--- config.mk ---
export PLATFORM = ihp-sg13g2
export DESIGN_NAME = pipelined_config_tree_adder
export DESIGN_NICKNAME = d
export VERILOG_FILES = /design/src/rtl/tree_adder_pkg.sv /design/src/rtl/precision_lane_splitter.sv /design/src/rtl/pipelined_config_tree_adder.sv
export SDC_FILE = /design/constraint.sdc
export NUM_CORES = 1
export LEC_CHECK = 0
export BUFFER_PORTS_ARGS = -buffer_cell sg13g2_buf_2
export CORE_UTILIZATION = 63
export CTS_BUF_LIST = sg13g2_buf_16
export CTS_CLUSTER_DIAMETER = 120
export DETAILED_ROUTE_END_ITERATION = 16
export GPL_ROUTABILITY_DRIVEN = 1
export PLACE_DENSITY = 0.83
export SLEW_MARGIN = 20
export SYNTH_ARGS = -nofsm -noshare
export SYNTH_HDL_FRONTEND = slang
export SYNTH_SLANG_ARGS = --single-unit
--- constraint.sdc ---
create_clock -name clk_i -period 2.98 [get_ports clk_i]
set_clock_uncertainty 0.2 [all_clocks]
set_input_delay 0.298 -clock clk_i [delete_from_list [all_inputs] [get_ports clk_i]]
set_output_delay 0.298 -clock clk_i [all_outputs]
set_load 0.02 [all_outputs]
--- src/rtl/tree_adder_pkg.sv ---
// Shared types and elaboration helpers for the configurable-precision tree adder.
package tree_adder_pkg;

   typedef enum logic [1:0] {
      FULL    = 2'd0,
      HALF    = 2'd1,
      QUARTER = 2'd2,
      RSVD    = 2'd3
   } precision_mode_e;

   // Number of pairwise adder levels needed to reduce n words to one.
   function automatic int tree_levels(input int n);
      int lv;
      lv = 0;
      while ((32'sd1 <<< lv) < n) begin
         lv = lv + 1;
      end
      return lv;
   endfunction

endpackage

--- src/rtl/precision_lane_splitter.sv ---
// Splits one operand word into 1, 2 or 4 signed lanes and returns their sign-extended sum.
module precision_lane_splitter
   import tree_adder_pkg::*;
#(
   parameter int P = 16,
   parameter int W = P + 2
) (
   input  logic signed [P-1:0] word,
   input  precision_mode_e     mode,
   output logic signed [W-1:0] lane_sum
);
   localparam int H = P / 2;
   localparam int Q = P / 4;

   logic signed [H-1:0] hi_s;
   logic signed [H-1:0] lo_s;
   logic signed [Q-1:0] q_s [4];

   assign hi_s = word[P-1:H];
   assign lo_s = word[H-1:0];

   for (genvar k = 0; k < 4; k++) begin : g_q
      assign q_s[k] = word[k*Q +: Q];
   end

   // Mode-dependent lane reduction; the reserved encoding falls back to full width.
   always_comb begin
      lane_sum = W'(word);
      case (mode)
         HALF:       lane_sum = W'(hi_s) + W'(lo_s);
         QUARTER:    lane_sum = W'(q_s[0]) + W'(q_s[1]) + W'(q_s[2]) + W'(q_s[3]);
         FULL, RSVD: lane_sum = W'(word);
         default:    lane_sum = W'(word);
      endcase
   end

endmodule

--- src/rtl/pipelined_config_tree_adder.sv ---
// Pipelined adder tree with per-beat precision, group accumulator and a global output stall.
module pipelined_config_tree_adder
   import tree_adder_pkg::*;
#(
   parameter int P             = 16,
   parameter int INPUTS_AMOUNT = 8,
   parameter int OUT_W         = 32
) (
   input  logic                    clk_i,
   input  logic                    rst_ni,
   input  logic signed [P-1:0]     inputs [INPUTS_AMOUNT],
   input  logic [1:0]              precision_mode,
   input  logic                    in_last,
   input  logic                    in_valid,
   output logic                    in_ready,
   output logic signed [OUT_W-1:0] out,
   output logic                    out_valid,
   input  logic                    out_ready
);
   localparam int LEVELS = tree_levels(INPUTS_AMOUNT);
   localparam int W0     = P + 2;

   logic                    stall_s;
   precision_mode_e         mode_s;
   logic signed [W0-1:0]    split_s [INPUTS_AMOUNT];
   logic signed [OUT_W-1:0] tree_sum_s;
   logic signed [OUT_W-1:0] acc_r;
   logic signed [OUT_W-1:0] out_r;
   logic                    out_valid_r;

   assign mode_s   = precision_mode_e'(precision_mode);
   assign stall_s  = out_valid_r && !out_ready;
   assign in_ready = !stall_s;

   for (genvar g = 0; g < INPUTS_AMOUNT; g++) begin : g_split
      precision_lane_splitter #(.P(P), .W(W0)) u_split (
         .word     (inputs[g]),
         .mode     (mode_s),
         .lane_sum (split_s[g])
      );
   end

   // Level 0 registers the split words; each later level halves the node count and widens by one bit.
   for (genvar lv = 0; lv <= LEVELS; lv++) begin : g_lvl
      localparam int WO = W0 + lv;
      localparam int NO = INPUTS_AMOUNT >> lv;

      logic signed [WO-1:0] node_r [NO];
      logic                 vld_r;
      logic                 last_r;

      if (lv == 0) begin : g_in
         // Capture the accepted beat; a bubble still advances as an invalid slot.
         always_ff @(posedge clk_i or negedge rst_ni) begin
            if (!rst_ni) begin
               vld_r  <= 1'b0;
               last_r <= 1'b0;
               for (int i = 0; i < NO; i++) node_r[i] <= '0;
            end else if (!stall_s) begin
               vld_r  <= in_valid;
               last_r <= in_last;
               for (int i = 0; i < NO; i++) node_r[i] <= split_s[i];
            end
         end
      end else begin : g_add
         // Pairwise reduction of the previous level.
         always_ff @(posedge clk_i or negedge rst_ni) begin
            if (!rst_ni) begin
               vld_r  <= 1'b0;
               last_r <= 1'b0;
               for (int i = 0; i < NO; i++) node_r[i] <= '0;
            end else if (!stall_s) begin
               vld_r  <= g_lvl[lv-1].vld_r;
               last_r <= g_lvl[lv-1].last_r;
               for (int i = 0; i < NO; i++) begin
                  node_r[i] <= WO'(g_lvl[lv-1].node_r[2*i]) + WO'(g_lvl[lv-1].node_r[2*i+1]);
               end
            end
         end
      end
   end

   assign tree_sum_s = OUT_W'(g_lvl[LEVELS].node_r[0]);

   // Group accumulator and output register; a closing beat publishes acc+sum and restarts the group.
   always_ff @(posedge clk_i or negedge rst_ni) begin
      if (!rst_ni) begin
         acc_r       <= '0;
         out_r       <= '0;
         out_valid_r <= 1'b0;
      end else if (!stall_s) begin
         if (g_lvl[LEVELS].vld_r) begin
            if (g_lvl[LEVELS].last_r) begin
               out_r       <= acc_r + tree_sum_s;
               out_valid_r <= 1'b1;
               acc_r       <= '0;
            end else begin
               acc_r       <= acc_r + tree_sum_s;
               out_valid_r <= 1'b0;
            end
         end else begin
            out_valid_r <= 1'b0;
         end
      end
   end

   assign out       = out_r;
   assign out_valid = out_valid_r;

endmodule

==> Word-level counts from Yosys, hierarchy flattened <==
Index checks and enable logic that the tools add are counted.
{ "classes": {"n_eq_ne": 3, "mux": 11, "bitwise": 1, "n_reduce_logical": 7, "n_addsub": 40} }
{ "op_table": {"columns": ["op", "n"], "rows": [
  ["case mux 18 bit (3 select lines)", 8],
  ["adder 18 x 4 -> 18 bit", 8],
  ["adder 18 x 18 -> 19 bit", 4],
  ["adder 8 x 8 -> 9 bit", 8],
  ["adder 5 x 4 -> 6 bit", 8],
  ["adder 19 x 19 -> 20 bit", 2],
  ["adder 4 x 4 -> 5 bit", 8],
  ["adder 32 x 21 -> 32 bit", 1],
  ["two-way mux 32 bit", 1],
  ["adder 20 x 20 -> 21 bit", 1],
  ["== test 2 bit (second input constant)", 2],
  ["AND reduction 3 bit", 1],
  ["== test 2 x 1 -> 1 bit (second input constant)", 1],
  ["zero test 1 bit", 2],
  ["zero test 2 bit", 1],
  ["two-way mux 1 bit", 2],
  ["AND reduction 2 bit", 1],
  ["OR reduction 2 bit", 1],
  ["logical AND 1 bit", 1],
  ["inverter 1 bit", 1]
]} }
{ "totals": {"in_bits": 135, "out_inout_bits": 34, "elab_cells": 88, "register_bits": 354} }

==> Longest topological paths before layout <==
Gate-level depths: netlist (run 1).
{ "logic_depth": {"depth_word": 4, "depth_mapped": 18} }

==> By module <==
A second synthesis (run 1) with hierarchy kept.
{ "unflattened": {"hier_cells": 4510, "area_unflattened_um2": 59835.1} }
{ "by_module_without_submodules": {"columns": ["mod", "instances", "area_per_inst_um2", "seq_area_each_um2", "cells_per_inst"], "rows": [
  ["pipelined_config_tree_adder", 1, 38412.8, 17342.0, 2366],
  ["precision_lane_splitter", 8, 2677.8, 0.0, 268]
]} }

==> Least setup slack after synthesis (run 1) <==
Ideal clock, no wire load.
{ "synth_path": {"kind": "input-to-reg", "from": "in inputs[0] (netlist bit)", "to": "reg g_lvl[0].node_r[10] (netlist bit)", "setup_ns": 0.127, "stages": 18, "slack_ns": 0.631, "required_time_ns": 2.653, "n_path_buf": 6, "t_arrival_ns": 2.022, "path_cell_list": "buf_4 -> o21ai_1 -> buf_2 -> and3_1 -> buf_2 -> a21oi_2 -> o21ai_1 -> xnor2_1 -> o21ai_1 -> buf_2 -> nand3_1 -> buf_4 -> a21oi_2 -> o21ai_1 -> a221oi_1 -> nor4_2 -> buf_4 -> a22oi_1"} }
{ "synth_via": {"elab_chain_len": 4, "elab_cells_between_ends": 5} }
{ "synth_lines": {"columns": ["item", "line", "source"], "rows": [
  ["start, declared", "pipelined_config_tree_adder.sv:11", "input logic signed [P-1:0] inputs [INPUTS_AMOUNT],"],
  ["adder 4 x 4 -> 5 bit", "precision_lane_splitter.sv:31", "QUARTER: lane_sum = W'(q_s[0]) + W'(q_s[1]) + W'(q_s[2]) + W'(q_s[3]);"],
  ["adder 5 x 4 -> 6 bit", "precision_lane_splitter.sv:31", null],
  ["adder 18 x 4 -> 18 bit", "precision_lane_splitter.sv:31", null],
  ["case mux 18 bit (3 select lines) (*)", "precision_lane_splitter.sv:29", "case (mode)"],
  ["end, declared", "pipelined_config_tree_adder.sv:48", "logic signed [WO-1:0] node_r [NO];"]
]} }
Mark *: on every way between the ends. The rest lies on a longest branch, timed or not.
A chain may end at the register's enable or synchronous reset.

==> Final worst setup path (run 1) <==
{ "layout_path": {"from": "reg g_lvl[0].node_r[126] (netlist bit)", "to": "reg g_lvl[1].node_r[75] (netlist bit)"} }
{ "layout_via": {"elab_chain_len": 1} }
{ "layout_lines": {"columns": ["item", "line", "source"], "rows": [
  ["adder 18 x 18 -> 19 bit", "pipelined_config_tree_adder.sv:76", "node_r[i] <= WO'(g_lvl[lv-1].node_r[2*i]) + WO'(g_lvl[lv-1].node_r[2*i+1]);"],
  ["end signal, assigned by index", "pipelined_config_tree_adder.sv:76", null],
  ["end, declared", "pipelined_config_tree_adder.sv:48", null]
]} }
Every way passes these cells.

==> impl_results.md, run 1 <==
* Slowest-stage cell, CP: a221oi_1
* Clock root cell: buf_16
* Crit end category: flop
* CTS tree: built
* Hold path cells at 3
* Die area at ~100,000 sq um
* Total power at about 25,000 uW
* Compound-Gate Fraction of Synth Area at about a fifth
* Clock Path Buffers at 3
* Critical Path AT at 2550 ps
* WP depth at 12
* Metal3 usage at around a fifth
* Worst skew pair latency at around 270 ps
* Final core occ at between 60% and 70%
* Leakage at between 2 and 2.5 uW
* Beginning of the worst register-to-register path: g_lvl[0].node_r[126]$_DFFE_PN0N_
* Cell variety after synth at 38
* Cell mode on critical path: o21ai_1
* Simple-gate share of the synthesized area at a little over a fifth
* Period minus WS final at between 2000 and 3000 ps
* Worst reg-to-reg path cell count at 12
* Area of the mapped netlist at 52,600 sq um
* Total track usage at around 12%
* Placed cells at roughly 3.9k
* CP Cell Sequence: a21oi_2 > o21ai_1 > a22oi_1 > o21ai_1 > nand3_1 > a221oi_1 > nand3_1 > nand4_1 > o21ai_1 > o21ai_1 > o21ai_1 > a21o_1
* # DRC at 0
* Ys flop type: dfrbpq_1
* Vias at between 20k and 30k
* CP delay by family, top: compound AO/OA/AOI/OAI gates
* Final HPWL DP at 78,500 um
* Via/cell ratio at roughly 6.6
* Diodes inserted at 0
* Inserted Clock Buffers at 52
* First-pass GRT wire length at between 150,000 and 200,000 um
* Post-Synthesis Net Count at 4,184
* Non-filler cells, final at between 3k and 4k
* Kind of critical path: flop to flop
* Seq/Total Area, Yosys at between 30% and 40%
* Initial Util at between 60% and 70%
* CORE AREA at 82,900 sq um
* R2r setup slk at slightly below 400 ps
* Vias in the first global route at roughly 25k
* Setup_tns at 0 ps
* Fmax at 385 MHz
* CTS sink cnt at 338
* PwrDens at ~470 nW/um^2
* Initial antenna violation count at 0
* Final setup viols at 0
* Die height at about 320 um
* Grt ovf at 0
* Post-CTS setup buffers at 0
* VDD IR max at 0.0154 V
* Rows at between 70 and 80
* Final WL at ~99,000 um
* Yosys Warn Count at 1
* Metal2 usage at 29.5%
* Starting DRT DRC Count at between 1.5k and 2k
* Max Cap Viol at 0
* Status: completed
* Worst slew pin tran at roughly 500 ps
* Die Wd at between 300 and 400 um
* Gr busiest metal: Metal2
* CP Data Required Time at 2930 ps
* Crit path from: g_lvl[0].node_r[126]$_DFFE_PN0N_
* H-tree levels at 3
* Final hold vios at 0
* Multiplexer share of the synthesized area at less than 1%
* Critical Path Max Stage Delay at around 400 ps
* Slew headroom at about four fifths
* Worst min path class: primary input to flop
* Post-synthesis xor/xnor area fraction at 14.5%
* Post-layout nets at slightly above 4k
* Worst-path clk slew at around 20 ps
* I/O Buffers at 168
* Largest family of logic cells by synthesized area: simple AND/OR/NAND/NOR gates
* WP buf/inv at 0
* Pre-antenna DRT Iters at 5
* RSZ-0062 raised after global routing: no
* Tapcell count at 0
* Final Wtd Congestion at between 0.5 and 0.6
* Fin. max-slew vios at 0
* Wire per inst at 24.8 um
* Mapped Cells at ~4k
* Startpoint Class: flop
* Share of cells above drive strength 1 at roughly 6.7%
* Post-DRT Antenna Nets at 0
* Tcrit/Tclk final at roughly 87%
* Syn avg cell area at 13.0 sq um
* #FFs+latches synth at around 340
* Largest net degree at the start of global routing at 9
* Min-delay src: inputs[111]
* GR Layer Usage Metal4 at less than 1%
* Max-fanout violation count at 0
* Area grow syn2layout at 2.34%
* IO Count at 169
* Crit-path max FO at 6
==> area by class of cell <==
type / instances / area (sq um)
Sequential cell: 338 / 16600
Multi-Input combinational cell: 2974 / 30100
Fill cell: 4243 / 29100
Clock inverter: 3 / 21.8
Timing Repair Buffer: 424 / 3450
Inverter: 194 / 1060
Clock buffer: 57 / 2590
==> worst register-to-register path, stage by stage (launching register included) <==
cell and delay [ps]:
dfrbpq_1 240, a21oi_2 90, o21ai_1 190, a22oi_1 180, o21ai_1 170, nand3_1 190
a221oi_1 400, nand3_1 150, nand4_1 100, o21ai_1 110, o21ai_1 180, o21ai_1 160
a21o_1 130
==> synth_stat cells, drive strengths merged, types with 52 or more instances <==
cell,count,area share (%)
xor2,116,3.2
xnor2,410,11
nor3,96,1.7
nand3,84,1.4
o21ai,418,7.2
nor2,359,5.0
and2,52,0.90
dfrbpq,338,32
inv,194,2.0
a21o,114,2.8
a21oi,303,5.4
a22oi,148,3.1
buf,543,9.2
a221oi,69,1.9
nand2,512,7.1
nand2b,52,0.90
==> state kept, by name, indices dropped and copies added (netlist names) <==
signal,cells
g_lvl.vld_r,4
g_lvl.last_r,4
out,32
g_lvl.node_r,265
out_valid,1
acc_r,32
==> report_power, final <==
part	total (uW)	internal, uW	switching [uW]
combinational	10400	4530	5830
clock	4150	2780	1370
sequential	10700	9130	1570
total	25200	16400	8770
==> metrics by stage <==
| stage | worst slack [ps] | area, sq um | hold WS [ps] |
|---|---|---|---|
| 2_1_floorplan | 631 | 52600 | 62.6 |
| 3_3_place_gp | 388 | 51100 | 71.2 |
| 3_5_place_dp | 310 | 51100 | 75.7 |
| 4_1_cts | 385 | 53800 | 1.01 |
| 5_1_grt | 165 | 53800 | 14.7 |
| 6_report | 384 | 53800 | 50.4 |
==> cells by family (layout without fill, tap and decap cells) <==
logic type / count (synthesis) / count (layout)
flip-flops: 338 / 338
buffers and inverters: 737 / 678
AO/OA/AOI/OAI: 1052 / 1052
multiplexers: 23 / 23
XOR/XNOR: 526 / 526
AND/OR/NAND/NOR: 1373 / 1373
==> layout by cell type (no fill, tap or decap), types with 114 or more instances in the layout <==
cell type,count
nand2_1,509
a21o_1,114
xnor2_1,410
dfrbpq_1,338
inv_1,195
nor2_1,358
buf_1,243
a22oi_1,148
buf_2,176
xor2_1,116
o21ai_1,418
a21oi_1,284
==> metal layers <==
layer   vias to the layer above  routed length [um]  part of all wire [%]
Metal3                      879               44000                    44
Metal4                        6                5090                   5.2
Metal5                        -                  16                 0.016
Metal1                    13500                   -                     -
Metal2                    11800               49800                    50
==> path summary, 6_finish.rpt <==
| kind | end |
|---|---|
| worst max-delay path | g_lvl[1].node_r[75]$_DFFE_PN0N_ |
| worst min-delay path | g_lvl[0].node_r[124]$_DFFE_PN0N_ |
| worst max register to register | g_lvl[1].node_r[75]$_DFFE_PN0N_ |
| worst min register to register | out[22]$_DFFE_PN0P_ |
| max in group asynchronous | g_lvl[0].node_r[100]$_DFFE_PN0N_ |
| min in group asynchronous | out[24]$_DFFE_PN0P_ |
==> repair_timing <==
item                      CTS  global route
hold buffers                3             1
hold endpoints to repair    3             1
gates resized for setup     0             0
No activity file was read; power rests on OpenSTA's default activity.
==> run 2, diff against run 1 <==
Settings changed: CORE_UTILIZATION 63 to 64, CTS_BUF_LIST sg13g2_buf_16 to sg13g2_buf_8, PLACE_DENSITY 0.83 to 0.84.
==> run 2 against run 1 <==
Power down 6.7%. Setup slack worse by 100 ps. Clock power down 39%. Via count down 0.14%. Routed wire length down 0.25%. Critical endpoint is now g_lvl[0].node_r[138]$_DFFE_PN0N_. Largest cell class unchanged.
==> impl_results.md, run 2 (synthesis results as in run 1) <==
* Grt ovf at 0 (unchanged)
* Critical Path AT at 2650 ps (+100 ps)
* Crit end category: flop
* Max FFs per register at 265 (unchanged)
* Vias in the first global route at 24.9k (-0.53%)
* Metal3 WL at 43,700 um (-0.71%)
* H-tree levels at 3 (unchanged)
* Final WL at 98,600 um (-0.25%)
* Sw Ratio at 36.0% (+1.2 points)
* Clock Power Share at 10.8% (-5.7 points)
* P_int at 15,100 uW (-8.4%)
* # DRC at 0 (unchanged)
* Sequential Area at 16,600 sq um (unchanged)
* Vias at 26.2k (-0.14%)
* Initial Util at 64.8% (+1.4 points)
* Fmax at 370 MHz (-3.9%)
* CTS tree: built
* Inserted Clock Buffers at 52 (unchanged)
* Tapcell count at 0 (unchanged)
* Area occupied by multi-input gates at 30,100 sq um (unchanged)
* Clock Path Buffers at 3 (unchanged)
* Worst-path clk slew at 30 ps (about the same)
* Diodes inserted at 0 (unchanged)
* Commonest non-fill, non-tap cell in the layout: nand2_1
* Logic pwr share at 43.7% (+2.6 points)
* Final hold vios at 0 (unchanged)
* Setup_tns at 0 ps (unchanged)
* Leakage at 2.04 uW (-3.8%)
* I/O Buffers at 168 (unchanged)
* Via/cell ratio at 6.55 (-0.26%)
* Reg power frac at 45.5% (+3.1 points)
* Die Wd at 322 um (-0.70%)
* Largest net degree at the start of global routing at 9 (unchanged)
* Final HPWL DP at 79,700 um (+1.6%)
* Final setup viols at 0 (unchanged)
* Worst slew pin tran at 556 ps (+49.2 ps)
* Total track usage at 12.3% (+0.19 points)
* IO Count at 169 (unchanged)
* Crit-path max FO at 8 (+2)
* WL Metal4 at 4900 um (-3.7%)
* Die height at 322 um (-0.70%)
* Startpoint Class: primary input
* First-pass GRT wire length at 158,000 um (-0.14%)
* Post-DRT Antenna Nets at 0 (unchanged)
* Status: completed
* Worst hold slack at 23.8 ps (-26.6 ps)
* CP Data Required Time at 2930 ps (about the same)
* Die area at 103,000 sq um (-1.4%)
* Final Wtd Congestion at 0.540 (+2.9%)
* PwrDens at 447 nW/um^2 (-4.6%)
* Worst min path class: primary input to flop
* Max Cap Viol at 0 (unchanged)
* Starting DRT DRC Count at 1,719 (+4.2%)
* Top reg by flops: g_lvl.node_r
* WL Metal2 at 49,900 um (+0.32%)
* Area grow syn2layout at 0.190%
* Slew headroom at 77.8% (-2.0 points)
* Tcrit/Tclk final at 90.6% (+3.5 points)
* RSZ-0062 raised after global routing: no
* Initial antenna violation count at 0 (unchanged)
* Max-fanout violation count at 0 (unchanged)
* Rows at 75 (-1.3%)
* Kind of critical path: primary input to flop
* VDD IR max at 0.00909 V (-41%)
* P_sw at 8470 uW (-3.4%)
* Share of cells above drive strength 1 at 6.68% (+0.017 points)
* CORE AREA at 81,100 sq um (-2.1%)
* Final-layout fill cell count at 4,237 (-0.14%)
* CTS sink cnt at 338 (unchanged)
* Clock root cell: buf_8
* Pre-antenna DRT Iters at 5 (unchanged)
* Period minus WS final at 2700 ps (+104 ps)
* Worst skew pair latency at 300 ps (+30 ps)
* Wire per inst at 24.7 um (-0.38%)
* Fin. max-slew vios at 0 (unchanged)
* Most frequent cells in the layout: nand2_1, o21ai_1, xnor2_1
* Post-layout nets at 4,126 (+0.17%)
[run 2: cell types whose count changed in the layout (fill, tap and decap cells not counted), sizes merged]
cell         before  now
dlygate4sd3       4   11
inv             197  195
[run 2: through the flow]
stage | power (uW) | setup WS, ps | area (sq um) | util (%) | cells
floorplan | 19200 | 631 | 52600 | - | 4049
global placement | 20500 | 379 | 51100 | 63.0 | 3926
detailed placement | 20900 | 289 | 51100 | 63.0 | 3926
CTS | 23500 | 366 | 52700 | 64.9 | 3995
global route | 25100 | 160 | 52700 | 64.9 | 3995
finish | 23500 | 280 | 52700 | 64.9 | 3995
[run 2: layout make-up]
class	count	share of cell area, %
multi-input combinational	2974	57.2
sequential	338	31.4
inverter	194	2.01
clock buffer	57	2.55
clock inverter	1	0.0345
timing repair buffer	431	6.76
[run 2: final timing paths]
check	slack, ps	start	cells after the start	to
min in group asynchronous	80	rst_ni	1	g_lvl[0].node_r[38]$_DFFE_PN0N_
worst max register to register	430	g_lvl[2].node_r[2]$_DFFE_PN0N_	12	g_lvl[3].node_r[19]$_DFFE_PN0N_
worst min-delay path	20	inputs[92]	3	g_lvl[0].node_r[102]$_DFFE_PN0N_
worst max-delay path	280	inputs[120]	14	g_lvl[0].node_r[138]$_DFFE_PN0N_
worst min register to register	80	out[6]$_DFFE_PN0P_	2	out[6]$_DFFE_PN0P_
max in group asynchronous	1610	rst_ni	5	g_lvl[0].node_r[12]$_DFFE_PN0N_
[run 2: what timing repair did]
action	in CTS	in global routing
gates resized for setup	0	0
hold buffers	11	0
setup buffers	0	0
hold endpoints to repair	11	0
[run 2: power by group through the flow]
stage	combinational [uW]	sequential [uW]	clock, uW
2_1_floorplan	9520	9680	0
3_3_place_gp	9880	10700	0
3_5_place_dp	10200	10700	0
4_1_cts	10200	10700	2540
5_1_grt	11500	10900	2720
6_report	10300	10700	2540
[run 2: worst max-delay path: stages]
cell	delay (ps)
dlygate4sd3_1	360
buf_2	110
a21o_1	130
and4_1	150
nand2b_1	100
a22oi_1	90
nor2_1	50
nor3_1	200
xor2_1	230
and2_1	130
a22oi_1	50
and3_1	150
nor3_1	450
a22oi_1	160
[run 2: layer usage]
metal   up-vias  global-route usage [%]  share of wire, %
Metal1    13500                       -                 -
Metal2    11900                    30.4                51
Metal3      807                    19.5                44
Metal4        6                   0.140               5.0
Metal5        -                  0.0534              0.11
==> run 3, diff against run 2 <==
==> constraint.sdc (replaced) <==
create_clock -name clk_i -period 2.98 [get_ports clk_i]
set_clock_uncertainty 0.2 [all_clocks]
set_input_delay 0.596 -clock clk_i [delete_from_list [all_inputs] [get_ports clk_i]]
set_output_delay 0.596 -clock clk_i [all_outputs]
set_load 0.02 [all_outputs]
==> run 3 against run 2 <==
Cell count increased by 0.15%. Register-to-register slack got worse by 50 ps. Power increased by 0.20%. Clock-buffer cell count unchanged. First-iteration DRC count decreased by 8.1%. Setup slack improved by 17 ps. Critical path type unchanged. Critical endpoint is now g_lvl[0].node_r[124]$_DFFE_PN0N_.
==> impl_results.md, run 3 (synthesis results as in run 1) <==
* VDD IR max at 0.0112 V (+23%)
* Die area at 103,000 sq um (unchanged)
* CP delay by family, top: compound AO/OA/AOI/OAI gates
* Slowest-stage cell, CP: o21ai_1
* Final hold vios at 0 (unchanged)
* Hold path cells at 2 (-1)
* Share of cells above drive strength 1 at 6.75% (+0.065 points)
* CTS tree: built
* Worst skew pair latency at 300 ps (about the same)
* Grt ovf at 0 (unchanged)
* Critical Path Max Stage Delay at 200 ps (-250 ps)
* Inserted Clock Buffers at 52 (unchanged)
* Beginning of the worst register-to-register path: g_lvl[0].node_r[126]$_DFFE_PN0N_
* Min-delay src: g_lvl[2].last_r$_DFFE_PN0N_
* Tcrit/Tclk final at 90.0% (-0.58 points)
* Final Wtd Congestion at 0.538 (-0.43%)
* Initial antenna violation count at 0 (unchanged)
* R2r setup slk at 380 ps (-50 ps)
* Tapcell count at 0 (unchanged)
* Diodes inserted at 0 (unchanged)
* CORE AREA at 81,100 sq um (unchanged)
* Post-CTS sizing at 0 (unchanged)
* Rows at 75 (unchanged)
* Slew headroom at 81.2% (+3.4 points)
* Max-fanout violation count at 0 (unchanged)
* Wire per inst at 24.8 um (+0.29%)
* CTS sink cnt at 338 (unchanged)
* Vias in the first global route at 25.1k (+0.88%)
* Final-layout fill cell count at 4,156 (-1.9%)
* Worst-path clk slew at 30 ps (about the same)
* Setup_tns at 0 ps (unchanged)
* Post-DRT Antenna Nets at 0 (unchanged)
* Critical Path AT at 2660 ps (about the same)
* Die Wd at 322 um (unchanged)
* Pre-antenna DRT Iters at 7 (+2)
* Metal3 WL at 44,100 um (+0.92%)
* Hold buffers post-CTS at 0 (-11)
* Largest net degree at the start of global routing at 9 (unchanged)
* Area occupied by multi-input gates at 30,100 sq um (unchanged)
* Cell mode on critical path: o21ai_1
* CP Data Required Time at 2960 ps (+30 ps)
* Clock Path Buffers at 3 (unchanged)
* I/O Buffers at 168 (unchanged)
* Most frequent cells in the layout: nand2_1, o21ai_1, xnor2_1
* Worst hold slack at 80.3 ps (+56.4 ps)
* Final setup viols at 0 (unchanged)
* Post-layout nets at 4,132 (+0.15%)
* Top reg by flops: g_lvl.node_r
* Period minus WS final at 2680 ps (-17.1 ps)
* Fin. max-slew vios at 0 (unchanged)
* Kind of critical path: primary input to flop
* PwrDens at 448 nW/um^2 (+0.29%)
* Final WL at 99,100 um (+0.44%)
* Max FFs per register at 265 (unchanged)
* # DRC at 0 (unchanged)
* Clock root cell: buf_8
* Total track usage at 12.3% (about the same)
* CP Cell Sequence: buf_2 > o21ai_1 > nand3_1 > nor2b_1 > o21ai_1 > a21oi_1 > a221oi_1 > o21ai_1 > nor3_1 > nand2b_1 > a21oi_2 > nor4_1 > buf_1 > a22oi_1
* WL Metal2 at 49,900 um (about the same)
* Initial Util at 64.8% (unchanged)
* WP buf/inv at 2 (unchanged)
* Via/cell ratio at 6.54 (-0.25%)
* Worst slew pin tran at 471 ps (-84.4 ps)
* Die height at 322 um (unchanged)
* Crit-path max FO at 8 (unchanged)
* RSZ-0062 raised after global routing: no
* Leakage at 2.07 uW (+1.2%)
* Starting DRT DRC Count at 1,579 (-8.1%)
* Worst reg-to-reg path cell count at 12 (unchanged)
* Sequential Area at 16,600 sq um (unchanged)
* Final HPWL DP at 80,300 um (+0.66%)
* First-pass GRT wire length at 158,000 um (about the same)
* Fmax at 373 MHz (+0.64%)
* Status: completed
* RR Endpoint: g_lvl[1].node_r[75]$_DFFE_PN0N_
* Hold Path End: g_lvl[3].last_r$_DFFE_PN0N_
* Vias at 26.2k (-0.10%)
* Max Cap Viol at 0 (unchanged)
* Commonest non-fill, non-tap cell in the layout: nand2_1
* WL Metal4 at 4980 um (+1.6%)
* H-tree levels at 3 (unchanged)
* IO Count at 169 (unchanged)
* Area grow syn2layout at 0.100% (about the same)
* Startpoint Class: primary input
* Crit end category: flop
* Worst min path class: flop to flop
* Post-CTS setup buffers at 0 (unchanged)
run 3: power breakdown:
part	internal [uW]	switching, uW
Sequential	9120	1570
Clock	1410	1150
Combinational	4540	5790
run 3: cell type report:
class | instances | area share [%]
inverters | 194 | 2.01
multi-input cells | 2974 | 57.3
flip-flops and latches | 338 | 31.5
clock inverters | 1 | 0.0345
clock buffers | 57 | 2.56
repair buffers | 437 | 6.68
run 3: worst max-delay path by stage:
stage                                          start                               end  cells past startpoint
finish                                   inputs[104]  g_lvl[0].node_r[124]$_DFFE_PN0N_                     14
global route                              inputs[88]  g_lvl[0].node_r[102]$_DFFE_PN0N_                     13
CTS                 g_lvl[0].node_r[126]$_DFFE_PN0N_   g_lvl[1].node_r[73]$_DFFE_PN0N_                     12
detailed placement                        inputs[20]   g_lvl[0].node_r[31]$_DFFE_PN0N_                     14
global placement                          inputs[20]   g_lvl[0].node_r[30]$_DFFE_PN0N_                     14
floorplan                                  inputs[0]   g_lvl[0].node_r[10]$_DFFE_PN0N_                     18
run 3: per-layer routing:
layer	vias to the layer above	share of wire, %	global-route usage [%]
Metal1	13500	-	-
Metal2	11800	50	30.0
Metal3	827	45	19.7
Metal4	14	5.0	0.292
Metal5	-	0.072	0
run 3: per-stage QoR:
stage / utilization [%] / setup WS [ps] / cells / total power [uW] / instance area, sq um
after floorplan: - / 333 / 4049 / 19200 / 52600
after global placement: 63.2 / 147 / 3943 / 20600 / 51300
after detailed placement: 63.2 / 42.9 / 3943 / 20900 / 51300
after CTS: 64.9 / 379 / 4001 / 23500 / 52600
after global routing: 64.9 / 83.0 / 4001 / 25200 / 52600
final: 64.9 / 297 / 4001 / 23600 / 52600
run 3: tightest hold or removal path: stages (launching register included):
cell and delay, ps:
dfrbpq_1 180, nand2_1 30, o21ai_1 40
